<file path="config.mk">
export PLATFORM = ihp-sg13g2
export DESIGN_NAME = video_in_pack_fifo_flat
export DESIGN_NICKNAME = d
export VERILOG_FILES = /design/src/rtl/video_in_pack_fifo_if.sv /design/src/rtl/video_in_pack_fifo.sv /design/src/flat_wrapper.sv
export SDC_FILE = /design/constraint.sdc
export NUM_CORES = 1
export LEC_CHECK = 0
export ABC_AREA = 1
export BUFFER_PORTS_ARGS = -buffer_cell sg13g2_buf_2
export CAP_MARGIN = 30
export CORE_ASPECT_RATIO = 0.75
export CORE_MARGIN = 30
export CORE_UTILIZATION = 62
export DETAILED_ROUTE_END_ITERATION = 10
export PLACE_DENSITY = 0.84
export SLEW_MARGIN = 40
export SYNTH_ARGS = -nofsm -noshare
export SYNTH_HDL_FRONTEND = slang
export SYNTH_SLANG_ARGS = --single-unit
</file>
<file path="constraint.sdc">
create_clock -name clk -period 1.95 [get_ports clk]
set_input_delay 0.0975 -clock clk [delete_from_list [all_inputs] [get_ports clk]]
set_output_delay 0.0975 -clock clk [all_outputs]
set_load 0.01 [all_outputs]
</file>
<file path="src/rtl/video_in_pack_fifo_if.sv">
// Signal bundle between the pixel source / store stage and video_in_pack_fifo.
// ovf_count is present only when VIDEO_IN_OVF_CNT_EN is defined.
interface video_in_pack_fifo_if;
   logic [7:0]  pixel_in;
   logic        line_valid;
   logic        frame_valid;
   logic        new_addr;
   logic        r_ack;
   logic [31:0] data_fifo;
   logic        nb_pack_available;
   logic        overflow;
`ifdef VIDEO_IN_OVF_CNT_EN
   logic [15:0] ovf_count;

   modport master (
      output pixel_in, line_valid, frame_valid, new_addr, r_ack,
      input  data_fifo, nb_pack_available, overflow, ovf_count
   );
   modport slave (
      input  pixel_in, line_valid, frame_valid, new_addr, r_ack,
      output data_fifo, nb_pack_available, overflow, ovf_count
   );
`else
   modport master (
      output pixel_in, line_valid, frame_valid, new_addr, r_ack,
      input  data_fifo, nb_pack_available, overflow
   );
   modport slave (
      input  pixel_in, line_valid, frame_valid, new_addr, r_ack,
      output data_fifo, nb_pack_available, overflow
   );
`endif
endinterface

</file>
<file path="src/rtl/video_in_pack_fifo.sv">
// Captures one video frame, packs 4 pixels per 32-bit word into a show-ahead FIFO.
// Optional dropped-word counter output ovf_count enabled by macro VIDEO_IN_OVF_CNT_EN.
//
// state      | meaning
// -----------+-----------------------------------------------------------
// ST_IDLE    | frame done or never armed; pixels ignored until new_addr
// ST_SYNC    | re-armed by new_addr; waiting for frame_valid low
// ST_ARMED   | waiting for frame_valid rise (frame start)
// ST_CAPTURE | accepting pixels on line_valid && frame_valid
module video_in_pack_fifo #(
   parameter int WIDTH   = 640,
   parameter int HEIGHT  = 480,
   parameter int NB_PACK = 16,
   parameter int DEPTH   = 32
) (
   input logic                 clk,
   input logic                 nRST,
   video_in_pack_fifo_if.slave bus
);
   localparam int              PW          = $clog2(DEPTH);
   localparam int              CW          = PW + 1;
   localparam logic [19:0]     PIX_LAST    = 20'(WIDTH * HEIGHT - 1);
   localparam logic [CW-1:0]   FULL_CNT    = CW'(DEPTH);
   localparam int unsigned     BURST_WORDS = NB_PACK / 4;

   typedef enum logic [1:0] {
      ST_IDLE    = 2'd0,
      ST_SYNC    = 2'd1,
      ST_ARMED   = 2'd2,
      ST_CAPTURE = 2'd3
   } state_t;

   state_t        state_q, state_d;
   logic [23:0]   pack_q, pack_d;
   logic [1:0]    lane_q, lane_d;
   logic [19:0]   pix_cnt_q, pix_cnt_d;
   logic [PW-1:0] wr_ptr_q, wr_ptr_d;
   logic [PW-1:0] rd_ptr_q, rd_ptr_d;
   logic [CW-1:0] count_q, count_d;
   logic          overflow_q, overflow_d;
   logic [31:0]   mem_q [DEPTH];
   logic [31:0]   mem_d [DEPTH];

   logic          accept;
   logic          last_pix;
   logic          abort;
   logic          wr_en;
   logic [31:0]   wr_word;
   logic          pop;
   logic          push;
   logic          drop;

   always_ff @(posedge clk) begin
      if (!nRST) begin
         state_q <= ST_IDLE;
      end else begin
         state_q <= state_d;
      end
   end

   always_comb begin
      state_d = state_q;
      if (bus.new_addr) begin
         state_d = ST_SYNC;
      end else begin
         case (state_q)
            ST_IDLE:    state_d = ST_IDLE;
            ST_SYNC:    if (!bus.frame_valid) state_d = ST_ARMED;
            ST_ARMED:   if (bus.frame_valid) state_d = ST_CAPTURE;
            ST_CAPTURE: begin
               if (abort) begin
                  state_d = ST_ARMED;
               end else if (last_pix) begin
                  state_d = ST_IDLE;
               end
            end
            default:    state_d = ST_IDLE;
         endcase
      end
   end

   always_comb begin
      accept   = (state_q == ST_CAPTURE) && bus.line_valid && bus.frame_valid;
      abort    = (state_q == ST_CAPTURE) && !bus.frame_valid;
      last_pix = accept && (pix_cnt_q == PIX_LAST);
      wr_en    = accept && (lane_q == 2'd3);
      wr_word  = {bus.pixel_in, pack_q};
   end

   // Packer: the first three pixels of a word are held, the fourth goes straight to the FIFO.
   always_comb begin
      pack_d    = pack_q;
      lane_d    = lane_q;
      pix_cnt_d = pix_cnt_q;
      if (bus.new_addr || abort) begin
         pack_d    = '0;
         lane_d    = '0;
         pix_cnt_d = '0;
      end else if (accept) begin
         pix_cnt_d = pix_cnt_q + 20'd1;
         lane_d    = lane_q + 2'd1;
         case (lane_q)
            2'd0:    pack_d[7:0]   = bus.pixel_in;
            2'd1:    pack_d[15:8]  = bus.pixel_in;
            2'd2:    pack_d[23:16] = bus.pixel_in;
            default: pack_d        = '0;
         endcase
         if (last_pix) begin
            pack_d = '0;
            lane_d = '0;
         end
      end
   end

   // A pop in the same cycle frees the slot, so a write into a full FIFO is kept then.
   always_comb begin
      pop        = bus.r_ack && (count_q != '0);
      push       = wr_en && ((count_q != FULL_CNT) || pop);
      drop       = wr_en && !push;
      wr_ptr_d   = wr_ptr_q;
      rd_ptr_d   = rd_ptr_q;
      count_d    = count_q;
      overflow_d = overflow_q;
      if (bus.new_addr) begin
         wr_ptr_d   = '0;
         rd_ptr_d   = '0;
         count_d    = '0;
         overflow_d = 1'b0;
      end else begin
         if (push) wr_ptr_d = wr_ptr_q + PW'(1);
         if (pop)  rd_ptr_d = rd_ptr_q + PW'(1);
         count_d = count_q + CW'(push) - CW'(pop);
         if (drop) overflow_d = 1'b1;
      end
   end

   always_comb begin
      mem_d = mem_q;
      if (push && !bus.new_addr) mem_d[wr_ptr_q] = wr_word;
   end

   always_ff @(posedge clk) begin
      if (!nRST) begin
         pack_q     <= '0;
         lane_q     <= '0;
         pix_cnt_q  <= '0;
         wr_ptr_q   <= '0;
         rd_ptr_q   <= '0;
         count_q    <= '0;
         overflow_q <= 1'b0;
      end else begin
         pack_q     <= pack_d;
         lane_q     <= lane_d;
         pix_cnt_q  <= pix_cnt_d;
         wr_ptr_q   <= wr_ptr_d;
         rd_ptr_q   <= rd_ptr_d;
         count_q    <= count_d;
         overflow_q <= overflow_d;
      end
   end

   // Storage carries no reset; its content is only observed while count_q is non-zero.
   always_ff @(posedge clk) begin
      mem_q <= mem_d;
   end

`ifdef VIDEO_IN_OVF_CNT_EN
   logic [15:0] ovf_cnt_q, ovf_cnt_d;

   always_comb begin
      ovf_cnt_d = ovf_cnt_q;
      if (bus.new_addr) begin
         ovf_cnt_d = '0;
      end else if (drop && (ovf_cnt_q != 16'hFFFF)) begin
         ovf_cnt_d = ovf_cnt_q + 16'd1;
      end
   end

   always_ff @(posedge clk) begin
      if (!nRST) begin
         ovf_cnt_q <= '0;
      end else begin
         ovf_cnt_q <= ovf_cnt_d;
      end
   end

   assign bus.ovf_count = ovf_cnt_q;
`endif

   assign bus.data_fifo         = mem_q[rd_ptr_q];
   assign bus.nb_pack_available = (32'(count_q) >= BURST_WORDS);
   assign bus.overflow          = overflow_q;

endmodule

</file>
<file path="src/flat_wrapper.sv">
// flat-port wrapper written by rule: the top's interface ports become plain ports
module video_in_pack_fifo_flat 
#(
   parameter int WIDTH   = 640,
   parameter int HEIGHT  = 480,
   parameter int NB_PACK = 16,
   parameter int DEPTH   = 32
)
  (clk, nRST, bus_pixel_in, bus_line_valid, bus_frame_valid, bus_new_addr, bus_r_ack, bus_data_fifo, bus_nb_pack_available, bus_overflow);
  video_in_pack_fifo_if bus_i ();
  input logic clk;
  input logic nRST;
  input wire logic [$bits(bus_i.pixel_in)-1:0] bus_pixel_in;
  input wire logic [$bits(bus_i.line_valid)-1:0] bus_line_valid;
  input wire logic [$bits(bus_i.frame_valid)-1:0] bus_frame_valid;
  input wire logic [$bits(bus_i.new_addr)-1:0] bus_new_addr;
  input wire logic [$bits(bus_i.r_ack)-1:0] bus_r_ack;
  output wire logic [$bits(bus_i.data_fifo)-1:0] bus_data_fifo;
  output wire logic [$bits(bus_i.nb_pack_available)-1:0] bus_nb_pack_available;
  output wire logic [$bits(bus_i.overflow)-1:0] bus_overflow;
  assign bus_i.pixel_in = bus_pixel_in;
  assign bus_i.line_valid = bus_line_valid;
  assign bus_i.frame_valid = bus_frame_valid;
  assign bus_i.new_addr = bus_new_addr;
  assign bus_i.r_ack = bus_r_ack;
  assign bus_data_fifo = bus_i.data_fifo;
  assign bus_nb_pack_available = bus_i.nb_pack_available;
  assign bus_overflow = bus_i.overflow;
  video_in_pack_fifo #(.WIDTH(WIDTH), .HEIGHT(HEIGHT), .NB_PACK(NB_PACK), .DEPTH(DEPTH)) u_core (.clk(clk), .nRST(nRST), .bus(bus_i));
endmodule
</file>
<file path="ihp-sg13g2_excerpts/config.mk">
# Excerpt of ihp-sg13g2/config.mk
# The design's config.mk overrides what is set with ?=.
export DONT_USE_CELLS += \
sg13g2_lgcp_1 \
sg13g2_sighold \
sg13g2_slgcp_1 \
sg13g2_dfrbp_2
export MIN_ROUTING_LAYER    ?= Metal2
export MAX_ROUTING_LAYER    ?= Metal5
</file>
<file path="ihp-sg13g2_excerpts/tech.lef">
# Excerpt of ihp-sg13g2/lef/sg13g2_tech.lef
LAYER Metal2
  TYPE ROUTING ;
  DIRECTION VERTICAL ;
  PITCH 0.48 ;
  WIDTH 0.20 ;
END Metal2
LAYER Metal3
  TYPE ROUTING ;
  DIRECTION HORIZONTAL ;
  PITCH 0.42 ;
  WIDTH 0.20 ;
END Metal3
LAYER Metal4
  TYPE ROUTING ;
  DIRECTION VERTICAL ;
  PITCH 0.48 ;
  WIDTH 0.20 ;
END Metal4
LAYER Metal5
  TYPE ROUTING ;
  DIRECTION HORIZONTAL ;
  PITCH 0.42 ;
  WIDTH 0.20 ;
END Metal5
# Excerpt of ihp-sg13g2/lef/sg13g2_stdcell.lef
SITE CoreSite
  CLASS CORE ;
  SIZE 0.48 BY 3.78 ;
END CoreSite
</file>
<file path="ihp-sg13g2_excerpts/setRC.tcl">
# Excerpt of ihp-sg13g2/setRC.tcl
# kohm/um and pF/um, for estimates until the routed wires are extracted.
set_layer_rc -layer Metal2 -resistance 2.53519E-03 -capacitance 1.69121E-04
set_layer_rc -layer Metal3 -resistance 1.54329E-03 -capacitance 1.82832E-04
set_layer_rc -layer Metal4 -resistance 6.31424E-04 -capacitance 1.66454E-04
set_layer_rc -layer Metal5 -resistance 6.84051E-04 -capacitance 8.57431E-05
set_wire_rc -signal -resistance 2.07259E-03 -capacitance 1.73072E-04
set_wire_rc -clock -resistance 2.48603E-03 -capacitance 1.44812E-04
</file>
<file path="ihp-sg13g2_excerpts/cells.lib">
/* Parts of the Liberty data used for synthesis and timing (excerpt, values as in the source). It
   holds, for a selection of cell families, the type with the most total area after synthesis (run
   1). Some cells of the worst setup path after synthesis (run 1) are included. Delay tables are
   given for some arcs of that path, cut to the rows and columns near its slews and loads. Further
   tables are examples, with their first few index points only. Other cells, attributes and tables
   are omitted. */
/* ihp-sg13g2/lib/sg13g2_stdcell_typ_1p20V_25C.lib */
library (sg13g2_stdcell_typ_1p20V_25C) {
  delay_model : table_lookup;
  capacitive_load_unit (1,pf);
  leakage_power_unit : "1pW";
  time_unit : "1ns";
  voltage_unit : "1V";
  nom_temperature : 25;
  nom_voltage : 1.2;
  operating_conditions (sg13g2_stdcell_typ_1p20V_25C) {
    process : 1;
    temperature : 25;
    voltage : 1.2;
  }
  lu_table_template (TIMING_DELAY_7x7ds1) {
    variable_1 : input_net_transition;
    variable_2 : total_output_net_capacitance;
  }
  power_lut_template (passive_POWER_7x1ds1) {
    variable_1 : input_transition_time;
  }
  cell (sg13g2_buf_4) {
    area : 14.5152;
    pin (X) {
      direction : "output";
      function : "A";
      max_capacitance : 1.2;
      timing () {
        related_pin : "A";
        timing_sense : positive_unate;
        timing_type : combinational;
        cell_fall (TIMING_DELAY_7x7ds1) {
          index_1 ("0.0186, 0.0966");
          index_2 ("0.001, 0.0936");
          values ( \
            "0.0624446, 0.126646", \
            "0.0998451, 0.165055" \
          );
        }
      }
    }
    pin (A) {
      direction : "input";
      capacitance : 0.00370215;
    }
  }
  cell (sg13g2_buf_8) {
    area : 23.5872;
    pin (X) {
      direction : "output";
      function : "A";
      max_capacitance : 2.4;
      timing () {
        related_pin : "A";
        timing_sense : positive_unate;
        timing_type : combinational;
        cell_fall (TIMING_DELAY_7x7ds1) {
          index_1 ("0.0186, 0.0966, 0.174, 0.3294");
          index_2 ("0.001, 0.1872, 0.312");
          values ( \
            "0.0630408, 0.128584, 0.164302", \
            "0.100198, 0.166951, 0.202729", \
            "0.124937, 0.193854, 0.229647", \
            "0.160674, 0.234479, 0.270332" \
          );
        }
      }
    }
    pin (A) {
      direction : "input";
      capacitance : 0.00856578;
    }
  }
  cell (sg13g2_dfrbpq_1) {
    area : 48.9888;
    cell_leakage_power : 510.516;
    pin (Q) {
      direction : "output";
      function : "IQ";
      max_capacitance : 0.3;
      timing () {
        related_pin : "CLK";
        timing_sense : non_unate;
        timing_type : rising_edge;
        cell_rise (TIMING_DELAY_7x7ds1) {
          index_1 ("0.0186, 0.0966");
          index_2 ("0.001, 0.0234");
          values ( \
            "0.156312, 0.221556", \
            "0.193883, 0.259702" \
          );
        }
      }
    }
    pin (CLK) {
      direction : "input";
      capacitance : 0.00276968;
      internal_power () {
        rise_power (passive_POWER_7x1ds1) {
          index_1 ("0.0186, 0.0966");
          values ( \
            "0.0110468, 0.0106605" \
          );
        }
      }
    }
    pin (D) {
      direction : "input";
      capacitance : 0.00141962;
    }
    pin (RESET_B) {
      direction : "input";
      capacitance : 0.00508666;
    }
    ff (IQ,IQN) {
      clear : "RESET_B'";
      clocked_on : "CLK";
      next_state : "D";
    }
  }
  cell (sg13g2_nand2_1) {
    area : 7.2576;
    cell_leakage_power : 81.2456;
    pin (Y) {
      direction : "output";
      function : "!(A*B)";
      max_capacitance : 0.3;
    }
    pin (A) {
      direction : "input";
      capacitance : 0.00288593;
    }
    pin (B) {
      direction : "input";
      capacitance : 0.00297812;
    }
  }
  cell (sg13g2_nand3_1) {
    area : 9.072;
    pin (Y) {
      direction : "output";
      function : "!(A*B*C)";
      max_capacitance : 0.3;
      timing () {
        related_pin : "A";
        timing_sense : negative_unate;
        timing_type : combinational;
        cell_fall (TIMING_DELAY_7x7ds1) {
          index_1 ("0.0186, 0.0966");
          index_2 ("0.001, 0.0234");
          values ( \
            "0.0439296, 0.180243", \
            "0.0694206, 0.217081" \
          );
        }
      }
    }
    pin (A) {
      direction : "input";
      capacitance : 0.00287977;
    }
    pin (B) {
      direction : "input";
      capacitance : 0.00300949;
    }
    pin (C) {
      direction : "input";
      capacitance : 0.00297917;
    }
  }
  cell (sg13g2_nor3_2) {
    area : 16.3296;
    pin (Y) {
      direction : "output";
      function : "!(A+B+C)";
      max_capacitance : 0.6;
      timing () {
        related_pin : "C";
        timing_sense : negative_unate;
        timing_type : combinational;
        cell_rise (TIMING_DELAY_7x7ds1) {
          index_1 ("0.0186, 0.0966, 0.174");
          index_2 ("0.001, 0.0468");
          values ( \
            "0.0462979, 0.253526", \
            "0.0695274, 0.282839", \
            "0.0837911, 0.313448" \
          );
        }
      }
    }
    pin (A) {
      direction : "input";
      capacitance : 0.00575969;
    }
    pin (B) {
      direction : "input";
      capacitance : 0.0057518;
    }
    pin (C) {
      direction : "input";
      capacitance : 0.00557185;
    }
  }
  cell (sg13g2_o21ai_1) {
    area : 9.072;
    cell_leakage_power : 126.64;
    pin (Y) {
      direction : "output";
      function : "!((A1+A2)*B1)";
      max_capacitance : 0.3;
      timing () {
        related_pin : "A2";
        timing_sense : negative_unate;
        timing_type : combinational;
        cell_rise (TIMING_DELAY_7x7ds1) {
          index_1 ("0.0186, 0.0966");
          index_2 ("0.001, 0.0234");
          values ( \
            "0.0584838, 0.216364", \
            "0.0878974, 0.251992" \
          );
        }
      }
    }
    pin (A1) {
      direction : "input";
      capacitance : 0.00337155;
    }
    pin (A2) {
      direction : "input";
      capacitance : 0.0033406;
    }
    pin (B1) {
      direction : "input";
      capacitance : 0.00320963;
    }
  }
}
</file>
Use of the excerpt's cells after synthesis (run 1) --
Cells by type:
- dfrbpq_1 | number 1089, area of all instances 53348.8 µm²
- o21ai_1 | number 1035, area of all instances 9389.5 µm²
- nand2_1 | number 1282, area of all instances 9304.2 µm²
- nand3_1 | number 678, area of all instances 6150.8 µm²
- buf_8 | number 149, area of all instances 3514.5 µm²
- buf_4 | number 87, area of all instances 1262.8 µm²
- nor3_2 | number 5, area of all instances 81.6 µm²
- types not in the excerpt (27) | number 1428, area of all instances 12428.3 µm²
- total | number 5753, area of all instances 95480.7 µm²

Worst setup path after synthesis (run 1), arc by arc --
No wires, ideal clock.
Launch: path type reg-to-reg, clock arrival at the launching flip-flop 0.0000 ns
Arc by arc:
- dfrbpq_1 | pins CLK -> Q, edges rise -> rise, input transition 0.0000 ns, load 0.0121 pF, arc delay 0.1797 ns
- nand2_1 | pins A -> Y, edges rise -> fall, input transition 0.0599 ns, load 0.0090 pF, arc delay 0.0793 ns
- nor2_2 | pins A -> Y, edges fall -> rise, input transition 0.0686 ns, load 0.0087 pF, arc delay 0.0790 ns
- buf_8 | pins A -> X, edges rise -> rise, input transition 0.0579 ns, load 0.0255 pF, arc delay 0.0846 ns
- nand2_1 | pins A -> Y, edges rise -> fall, input transition 0.0280 ns, load 0.0077 pF, arc delay 0.0616 ns
- nor2_2 | pins B -> Y, edges fall -> rise, input transition 0.0623 ns, load 0.0061 pF, arc delay 0.0597 ns
- nand2_1 | pins A -> Y, edges rise -> fall, input transition 0.0508 ns, load 0.0036 pF, arc delay 0.0511 ns
- buf_4 | pins A -> X, edges fall -> fall, input transition 0.0387 ns, load 0.0301 pF, arc delay 0.0923 ns
- nor3_2 | pins C -> Y, edges fall -> rise, input transition 0.0381 ns, load 0.0087 pF, arc delay 0.0872 ns
- buf_8 | pins A -> X, edges rise -> rise, input transition 0.0928 ns, load 0.0262 pF, arc delay 0.1019 ns
- buf_8 | pins A -> X, edges rise -> rise, input transition 0.0298 ns, load 0.0292 pF, arc delay 0.0724 ns
- nand3_1 | pins A -> Y, edges rise -> fall, input transition 0.0284 ns, load 0.0084 pF, arc delay 0.0928 ns
- buf_8 | pins A -> X, edges fall -> fall, input transition 0.1043 ns, load 0.0619 pF, arc delay 0.1246 ns
- buf_8 | pins A -> X, edges fall -> fall, input transition 0.0409 ns, load 0.0315 pF, arc delay 0.0845 ns
- o21ai_1 | pins A2 -> Y, edges fall -> rise, input transition 0.0280 ns, load 0.0014 pF, arc delay 0.0649 ns
At the end point: arrival 1.3156 ns, required time 1.8217 ns, setup slack 0.5061 ns

==> impl_metrics.toml, run 1 <==
[power]
clock_power_share_pct = 38.9
p_leak_uw = 3.17
max-vdd-ir-drop_uv = 19800
p_sw_uw = 9490
pwr-share-seq_pct = 54.3
p_per_area_nw_per_um2 = 480
p_int_uw = 46500
combPwrFrac_pct = 6.8
swShare_pct = 17.0

[logic_synthesis]
ys_ff_latch = 1089
netlist.area_leader.share_pct = 55.9
ys_seq_area_share_pct = 55.9
yosysWarnings = 1
synthDistinctLibCells = 34
synth_cells = 5753
yosys_most_used_dff = "dfrbpq_1"
ys_top_cells_by_area = "dfrbpq_1 56%, o21ai_1 9.8%, nand2_1 9.7%"
synth_commonest_cells = "1,282 x nand2_1, 1,089 x dfrbpq_1, 1,035 x o21ai_1"
syn_area_um2 = 95500
yosys.area.top_type = "dfrbpq_1"
yosysMostFrequentCell = "nand2_1"
syn_avg_cell_area_um2 = 16.6

[timing]
drv_slew = 0
skew_ps = 13.6
tightestPinTransition_ps = 617
finalSetupViolations = 10
hold_viol_final = 0
period_share_pct = 106
slew_headroom_pct = 75.4
finalSetupTns_ps = -399
fmax_ghz = 0.483
min_period_ps = 2070
timing.hold.ws_ps = 284
rsz0062_at_grt = "true"
fin_ws_ps = -118
fanout_violations = 1

[worst_setup_path]
path_class = "flop to output pin"
cp.required_ps = 1850
startpoint_type = "flop"
timing.rr.start = "u_core.state_q[0]"
worst_setup_path_end_kind = "output pin"
worst_ep_arrival_time_ps = 1970
worstSetupStartpoint = "u_core.rd_ptr_q[0]"
cp_max_fo = 6

[floorplanning]
tap_cells = 0
die_x_um = 513
coreArea_um2 = 152000
ioPinCount = 48
die_area_um2 = 205000
floorplan.initialDensity_pct = 62.7
row_count = 89
die_h_um = 400

[detailed_routing]
vias = 48200
totalWireLength_um = 238000
first_iter_violations = 4247
post_drt_wl_per_cell_um = 31.8
drc_errors = 0
dr.pass1.iters = 5
avgViaCountPerCell = 6.44
drtAntennaViolNets = 0

[status]
status = "finished, violations left"
violations = "fanout limit, setup timing"

[clock_tree]
root_buffer = "buf_16"
cts_inserted_buffers = 186
cts_sinks = 1089
cts_tree = "built"
worstSkewPairLatency_ps = 420
clockBufferDepth = 4
htree_levels = 5
cts.reportedPaths.clkPinSlew_ps = 30

[grt]
grt_max_degree = 17
grt_usage_pct = 14.0
grt_overflow = 0
grt_pass1_vias = 45500
grt_pass1_wl_um = 342000
antenna_found_initial = 0

[placed_design]
routabilityCongestion = 0.489
hpwl_um = 164000
io_buffers = 47

[finish]
multi_input_area_um2 = 34600
synthToLayoutAreaGrowth_pct = 22.2
seq_area_um2 = 53400
drive_gt1_share_pct = 9.99
antenna_cells = 0
nets = 7483
fillCellCount = 5731

[hold_path]
hp-class = "flop to flop"
holdCritStartpoint = "u_core.mem_q[845]"

[job]
cap_violations = 0
## cell usage in the layout, fill, tap and decap left out, types with 104 or more instances in the layout
master / instances
nand2_1: 1274
tiehi: 1089
dfrbpq_1: 1084
o21ai_1: 1035
nand3_1: 678
nand2b_1: 517
buf_1: 498
a21oi_1: 217
buf_16: 215
buf_2: 215
buf_8: 126
buf_4: 122
a22oi_1: 104
## layer usage
metal,vias to the layer above,global-route usage [%],wire length (um)
Metal1,22500,-,-
Metal2,22400,32.5,107000
Metal3,3197,23.3,106000
Metal4,113,1.16,22900
Metal5,-,0.129,1220
## per-stage QoR
| stage | utilization, % | instances | setup WS, ps | cell area [um2] | power (uW) |
|---|---|---|---|---|---|
| after floorplan | - | 6841 | 506 | 103000 | 32700 |
| after global placement | 68.3 | 7212 | -42.3 | 104000 | 33500 |
| after detailed placement | 68.3 | 7214 | -118 | 104000 | 33600 |
| after CTS | 75.7 | 7455 | -119 | 115000 | 55500 |
| after global routing | 76.6 | 7478 | -263 | 117000 | 57000 |
| final | 76.6 | 7478 | -118 | 117000 | 56000 |
## path summary, 6_finish.rpt
check / to / slack [ps] / cells past startpoint
min: u_core.mem_q[845] / 280 / 2
max: bus_data_fifo[20] / -120 / 12
max reg2reg: u_core.mem_q[261] / 10 / 14
min reg2reg: u_core.mem_q[845] / 280 / 2
## logic make-up (layout without fill, tap and decap cells)
kind of cell    count (synthesis)  in the layout  share of synthesized area [%]
other cells                     1           1089                        0.00760
compound gates               1378           1378                           13.4
simple gates                 2644           2644                           22.7
flops                        1089           1089                           55.9
buf+inv                       636           1273                           7.98
xor+xnor                        5              5                         0.0760
## worst max-delay path: stages (launching register included)
cell and delay [ps]:
dfrbpq_2 230, buf_1 110, buf_2 90, buf_8 80, buf_1 90, buf_2 90, nand2b_1 50, nand3_1 100
nand3_1 90, nand3_1 110, and2_1 100, a22oi_1 230, buf_2 170
## sequential cells by signal, summed over array words and instances, names as in the netlist
signal               count
u_core.pix_cnt_q        20
u_core.state_q           2
u_core.pack_q           24
u_core.lane_q            2
u_core.wr_ptr_q          5
u_core.mem_q          1024
u_core.rd_ptr_q          5
u_core.bus.overflow      1
u_core.count_q           6
## power groups by stage
stage	clock network (uW)	registers, uW	logic (uW)
after floorplan	0	30600	2070
after global placement	0	30600	2910
after detailed placement	0	30600	3000
after CTS	21600	30400	3460
after global routing	22500	30400	4130
final	21800	30400	3810
## repair_timing
action                                 4_1_cts  5_1_grt
setup buffers                               29       25
setup endpoints to repair                  452      793
hold buffers                                15        0
resized for setup                          382      178
endpoints found under the hold margin       28        0
pin swaps                                   39       54
## cell type report
type                    instances  area share (%)
clock buffers                 196            7.62
clock inverters                 1         0.00467
repair buffers                995            9.78
tie cells                    1089            6.77
flip-flops and latches       1089            45.7
multi-input cells            4027            29.7
inverters                      81           0.415
No activity file was read; power rests on OpenSTA's default activity.
==> run 2: changes to the inputs <==
--- a/config.mk
+++ b/config.mk
@@ -13,6 +13,7 @@
 export CORE_UTILIZATION = 62
 export DETAILED_ROUTE_END_ITERATION = 10
 export PLACE_DENSITY = 0.84
+export SETUP_SLACK_MARGIN = 0.5
 export SLEW_MARGIN = 40
 export SYNTH_ARGS = -nofsm -noshare
 export SYNTH_HDL_FRONTEND = slang
==> run 2 against run 1 <==
  * Clock power rose by 5%
  * First-iteration DRC count is 130% higher
  * Die area is the same
  * Hold slack worse by 130 ps
  * Sequential share of layout area decreased by 5.5 points
  * Clock-buffer cell count stayed put
  * Maximum frequency down 14%
  * The run still ends with fanout limit, setup timing unresolved
==> impl_metrics.toml, run 2 (synthesized netlist as in run 1, its figures left out) <==
[finish]
largest_reg_flops = 1024
nets = 7822
multi_input_area_um2 = 35500
fillCellCount = 3085
antenna_cells = 0
largest_register = "u_core.mem_q"
seq_area_um2 = 53400
synthToLayoutAreaGrowth_pct = 38.9
post-route-util_pct = 87.1
final_area_um2 = 133000
final_cell_mix = "1,089 x tiehi, 1,083 x dfrbpq_1, 1,073 x nand2_1"
final_common_cell = "tiehi"
drive_gt1_share_pct = 17.1
top_regs = "u_core.mem_q: 1024 flops, u_core.pack_q: 24 flops, u_core.pix_cnt_q: 20 flops"

[timing]
period_share_pct = 123
hold_viol_final = 0
finalSetupViolations = 921
fanout_violations = 1
min_period_ps = 2400
fin_ws_ps = -445
fmax_ghz = 0.418
timing.hold.ws_ps = 156
drv_slew = 0
skew_ps = 23.7
tightestPinTransition_ps = 669
rsz0062_at_grt = "true"
slew_headroom_pct = 73.3

[clock_tree]
htree_levels = 5
worstSkewPairLatency_ps = 440
root_buffer = "buf_16"
clockBufferDepth = 4
cts_tree = "built"
cts.reportedPaths.clkPinSlew_ps = 30
cts_inserted_buffers = 186
cts_sinks = 1089

[power]
p_int_uw = 46800
p_leak_uw = 2.86
swShare_pct = 19.4
clock_power_share_pct = 39.4
p_sw_uw = 11300
p_per_area_nw_per_um2 = 438
max-vdd-ir-drop_uv = 21500
pwr-share-seq_pct = 52.3
combPwrFrac_pct = 8.3

[grt]
antenna_found_initial = 0
grt_pass1_vias = 47700
grt_pass1_wl_um = 373000
grt_overflow = 0
grt_max_degree = 17
grt_usage_pct = 15.4

[floorplanning]
coreArea_um2 = 152000
ioPinCount = 48
floorplan.initialDensity_pct = 62.7
tap_cells = 0
die_x_um = 513
row_count = 89
die_area_um2 = 205000
die_h_um = 400

[hold_path]
hold_path_end = "u_core.pix_cnt_q[0]"
hp-class = "input pin to flop"
hold_depth = 7
holdCritStartpoint = "bus_line_valid"

[worst_setup_path]
reg2reg_slack_ps = -450
path_class = "flop to flop"
startpoint_type = "flop"
reg2reg_depth = 25
cp_max_fo = 3
timing.rr.start = "u_core.rd_ptr_q[0]"
worst_ep_arrival_time_ps = 2680
worst_setup_path_end_kind = "flop"
cp.required_ps = 2240
worstReg2RegEnd = "u_core.rd_ptr_q[4]"

[placed_design]
io_buffers = 47
place_ws_ps = -118
hpwl_um = 164000
dpl-instance-area_um2 = 104000
routabilityCongestion = 0.489

[detailed_routing]
dr.pass1.iters = 5
avgViaCountPerCell = 7.76
totalWireLength_um = 364000
drtAntennaViolNets = 0
first_iter_violations = 9845
vias = 60600
drc_errors = 0
post_drt_wl_per_cell_um = 46.6

[job]
cap_violations = 0

[status]
violations = "fanout limit, setup timing"
status = "finished, violations left"
-- run 2: cell types whose count changed in the layout (fill, tap and decap cells not counted), sizes merged --
cell | previous run | this run
dlygate4sd3 | 15 | 12
buf | 1176 | 1518
-- run 2: worst max path at each step --
stage,start,endpoint,slack [ps],cells past startpoint
floorplan,u_core.state_q[0],u_core.mem_q[263],510,14
global placement,u_core.state_q[0],u_core.mem_q[1007],-40,12
detailed placement,u_core.state_q[0],u_core.mem_q[1007],-120,12
CTS,u_core.rd_ptr_q[0],bus_data_fifo[23],-100,9
global route,u_core.rd_ptr_q[0],u_core.rd_ptr_q[4],-540,25
finish,u_core.rd_ptr_q[0],u_core.rd_ptr_q[4],-450,25
-- run 2: final cells by class --
class	count	area share, %
Sequential cell	1089	40.2
Clock buffer	196	6.70
Inverter	81	0.379
Clock inverter	1	0.00410
Timing Repair Buffer	1334	20.0
Multi-Input combinational cell	4027	26.8
Tie cell	1089	5.96
-- run 2: power by group through the flow --
stage | clock (uW) | combinational, uW | sequential (uW)
floorplan | 0 | 2070 | 30600
global placement | 0 | 2910 | 30600
detailed placement | 0 | 3000 | 30600
CTS | 21600 | 3750 | 30400
global route | 23300 | 5010 | 30300
finish | 22900 | 4820 | 30400
-- run 2: critical path, cell delays in order, from the launching register on --
cell and delay (ps):
dfrbpq_2 220, nand2_2 100, buf_1 90, buf_1 70, buf_1 60, buf_1 60, buf_1 60, buf_1 70
buf_1 80, buf_1 80, buf_1 80, buf_1 80, buf_1 80, buf_1 70, buf_1 60, buf_1 70
buf_1 70, buf_1 70, buf_2 80, buf_2 80, buf_8 70, nor2_2 70, nand2_2 100, nor2_2 140
o21ai_1 100, a21oi_1 120
-- run 2: per-layer routing --
| metal | routed length (um) | GRT usage, % |
|---|---|---|
| Metal5 | 5430 | 0.271 |
| Metal4 | 83000 | 2.79 |
| Metal3 | 135000 | 24.1 |
| Metal2 | 141000 | 36.0 |
-- run 2: what timing repair did --
item / 4_1_cts / 5_1_grt
endpoints found under the setup margin: 1093 / 1100
resized for setup: 624 / 1362
setup buffers: 106 / 288
pin swaps: 93 / 106
hold buffers: 12 / 0
endpoints found under the hold margin: 28 / 0
-- run 2: per-stage QoR --
stage | total power (uW) | setup TNS (ps) | cells
3_3_place_gp | 33500 | -203 | 7212
2_1_floorplan | 32700 | 0 | 6841
4_1_cts | 55700 | -848 | 7529
5_1_grt | 58600 | -148450 | 7817
6_report | 58100 | -103500 | 7817
3_5_place_dp | 33600 | -4570 | 7214
==> run 3: changes to the inputs <==
--- a/config.mk
+++ b/config.mk
@@ -10,9 +10,9 @@
 export CAP_MARGIN = 30
 export CORE_ASPECT_RATIO = 0.75
 export CORE_MARGIN = 30
-export CORE_UTILIZATION = 62
+export CORE_UTILIZATION = 55
 export DETAILED_ROUTE_END_ITERATION = 10
-export PLACE_DENSITY = 0.84
+export PLACE_DENSITY = 0.76
 export SETUP_SLACK_MARGIN = 0.5
 export SLEW_MARGIN = 40
 export SYNTH_ARGS = -nofsm -noshare
==> run 3 against run 2 <==
  * Non-clock buffer count is 224 lower
  * Clock power down 4%
  * Clock-buffer cell count unchanged
  * The flow still finishes with violations (fanout limit, setup timing)
  * Final cell count shrank 2.9%
  * Maximum frequency up 15%
  * Sequential share of layout area rose by 3.6 points
  * Largest power group unchanged
  * Worst setup slack gained 300 ps
  * Critical path depth down 15
  * Die area is 11% higher
  * Sequential power is essentially flat
  * Largest cell class unchanged
  * Critical path type is now flop to output pin
  * Final area fell by 8.2%
  * Global-route usage down 2.8 points
==> impl_metrics.toml, run 3 (synthesized netlist as in run 1, its figures left out) <==
[status]
status = "finished, violations left"
violations = "fanout limit, setup timing"

[finish]
fillCellCount = 7302
nets = 7598
top_regs = "u_core.mem_q: 1024 flops, u_core.pack_q: 24 flops, u_core.pix_cnt_q: 20 flops"
layoutNonFillerInstCount = 7593
synthToLayoutAreaGrowth_pct = 27.5
final_common_cell = "nand2_1"
largest_register = "u_core.mem_q"
final_cell_mix = "1,254 x nand2_1, 1,089 x tiehi, 1,083 x dfrbpq_1"
antenna_cells = 0
largest_reg_flops = 1024
drive_gt1_share_pct = 12.6

[placed_design]
routabilityCongestion = 0.490
io_buffers = 47
hpwl_um = 169000
place_ws_ps = 48.4
dp.cells = 7220

[floorplanning]
die_h_um = 421
tap_cells = 0
die_x_um = 541
floorplan.initialDensity_pct = 55.3
coreArea_um2 = 173000
die_area_um2 = 228000
ioPinCount = 48
row_count = 95

[detailed_routing]
avgViaCountPerCell = 6.31
first_iter_violations = 3383
drc_errors = 0
drtAntennaViolNets = 0
wl_metal2_um = 112000
post_drt_wl_per_cell_um = 32.2
vias = 47900
totalWireLength_um = 245000
metal3WireLength_um = 112000
routed.top_layer = "Metal5"
dr.pass1.iters = 5
metal4_length_um = 19200

[power]
p_leak_uw = 4.17
p_per_area_nw_per_um2 = 458
max-vdd-ir-drop_uv = 21600

[worst_setup_path]
startpoint_type = "flop"
worstSetupStartpoint = "u_core.rd_ptr_q[1]"
cpPeakStageDelay_ps = 250
cp_cell_sequence = "inv_4, nor2_2, buf_8, buf_2, buf_8, a22oi_1, nand3_1, a21oi_1, a22oi_1, buf_2"
crit_slowest_cell = "a22oi_1"
cp_max_fo = 7
worst_setup_path_end_kind = "output pin"
timing.rr.start = "u_core.state_q[1]"
worst_ep_arrival_time_ps = 1990
cp.required_ps = 1850
path_buf_inv = 5
path_class = "flop to output pin"
crit_family = "compound AO/OA/AOI/OAI gates"

[clock_tree]
cts_tree = "built"
worstSkewPairLatency_ps = 420
clockBufferDepth = 4
cts.reportedPaths.clkPinSlew_ps = 30
cts_sinks = 1089
cts_inserted_buffers = 186
htree_levels = 5
root_buffer = "buf_16"

[hold_path]
holdCritStartpoint = "bus_pixel_in[5]"
hp-class = "input pin to flop"

[timing]
period_share_pct = 107
drv_slew = 0
tightestPinTransition_ps = 493
rsz0062_at_grt = "true"
hold_viol_final = 0
fin_ws_ps = -140
fmax_ghz = 0.478
skew_ps = 23.9
fanout_violations = 1
finalSetupViolations = 19
min_period_ps = 2090
slew_headroom_pct = 80.3

[grt]
grt_pass1_wl_um = 340000
grt_overflow = 0
antenna_found_initial = 0
grt_pass1_vias = 45300
grt_usage_pct = 12.7
grt_max_degree = 17

[job]
cap_violations = 0
[run 3: cell count changes in the layout (fill, tap and decap cells not counted), moves of 12 or more]
cell | previous run | this run
a21oi_1 | 199 | 211
a21oi_2 | 35 | 23
buf_1 | 482 | 439
buf_16 | 496 | 273
buf_2 | 194 | 217
buf_4 | 84 | 126
buf_8 | 262 | 241
nand2_1 | 1073 | 1254
nand2_2 | 219 | 38
[run 3: per-layer routing]
metal	up-vias	global-route usage [%]
Metal3	2605	22.0
Metal1	22700	-
Metal5	-	0.107
Metal4	60	0.633
Metal2	22500	28.6
[run 3: path summary, 6_finish.rpt]
path | end | slack, ps | depth (start not counted)
max | bus_data_fifo[23] | -140 | 10
min | u_core.mem_q[573] | 80 | 3
max reg2reg | u_core.bus.overflow | -60 | 25
min reg2reg | u_core.mem_q[833] | 280 | 2
[run 3: final cells by class]
| class | count | area, um2 | area share [%] |
|---|---|---|---|
| inverters | 81 | 494 | 0.406 |
| repair buffers | 1110 | 16300 | 13.4 |
| tie cells | 1089 | 7900 | 6.49 |
| flip-flops and latches | 1089 | 53400 | 43.8 |
| clock inverters | 1 | 5.44 | 0.00447 |
| multi-input cells | 4027 | 34700 | 28.5 |
| clock buffers | 196 | 8890 | 7.31 |
[run 3: what timing repair did]
| item | CTS | global route |
|---|---|---|
| hold buffers | 10 | 0 |
| endpoints found under the hold margin | 31 | 0 |
| setup buffers | 79 | 87 |
| resized for setup | 393 | 646 |
| pin swaps | 45 | 65 |
| setup endpoints to repair | 1087 | 1100 |
[run 3: per-stage QoR]
stage | hold WS [ps] | power, uW | utilization, % | setup TNS [ps] | instance area, um2
final | 82.2 | 55800 | 70.5 | -742 | 122000
after detailed placement | 270 | 33700 | 60.6 | 0 | 105000
after floorplan | 189 | 32700 | - | 0 | 103000
after global placement | 269 | 33600 | 60.6 | 0 | 105000
after global routing | 4.26 | 56800 | 70.5 | -10290 | 122000
after CTS | 9.99 | 55400 | 67.5 | -1470 | 116000
[run 3: power by group]
group	total [uW]	internal (uW)	switching (uW)
Sequential	30400	30300	42.7
Clock	21900	14600	7230
Combinational	3550	1310	2250
[run 3: worst register-to-register path, delay by kind of cell (launching register included)]
| family | cells | stage delay, ps |
|---|---|---|
| buffers and inverters | 19 | 1270 |
| AND/OR/NAND/NOR | 5 | 360 |
| flip-flops | 1 | 190 |
| AO/OA/AOI/OAI | 1 | 80 |
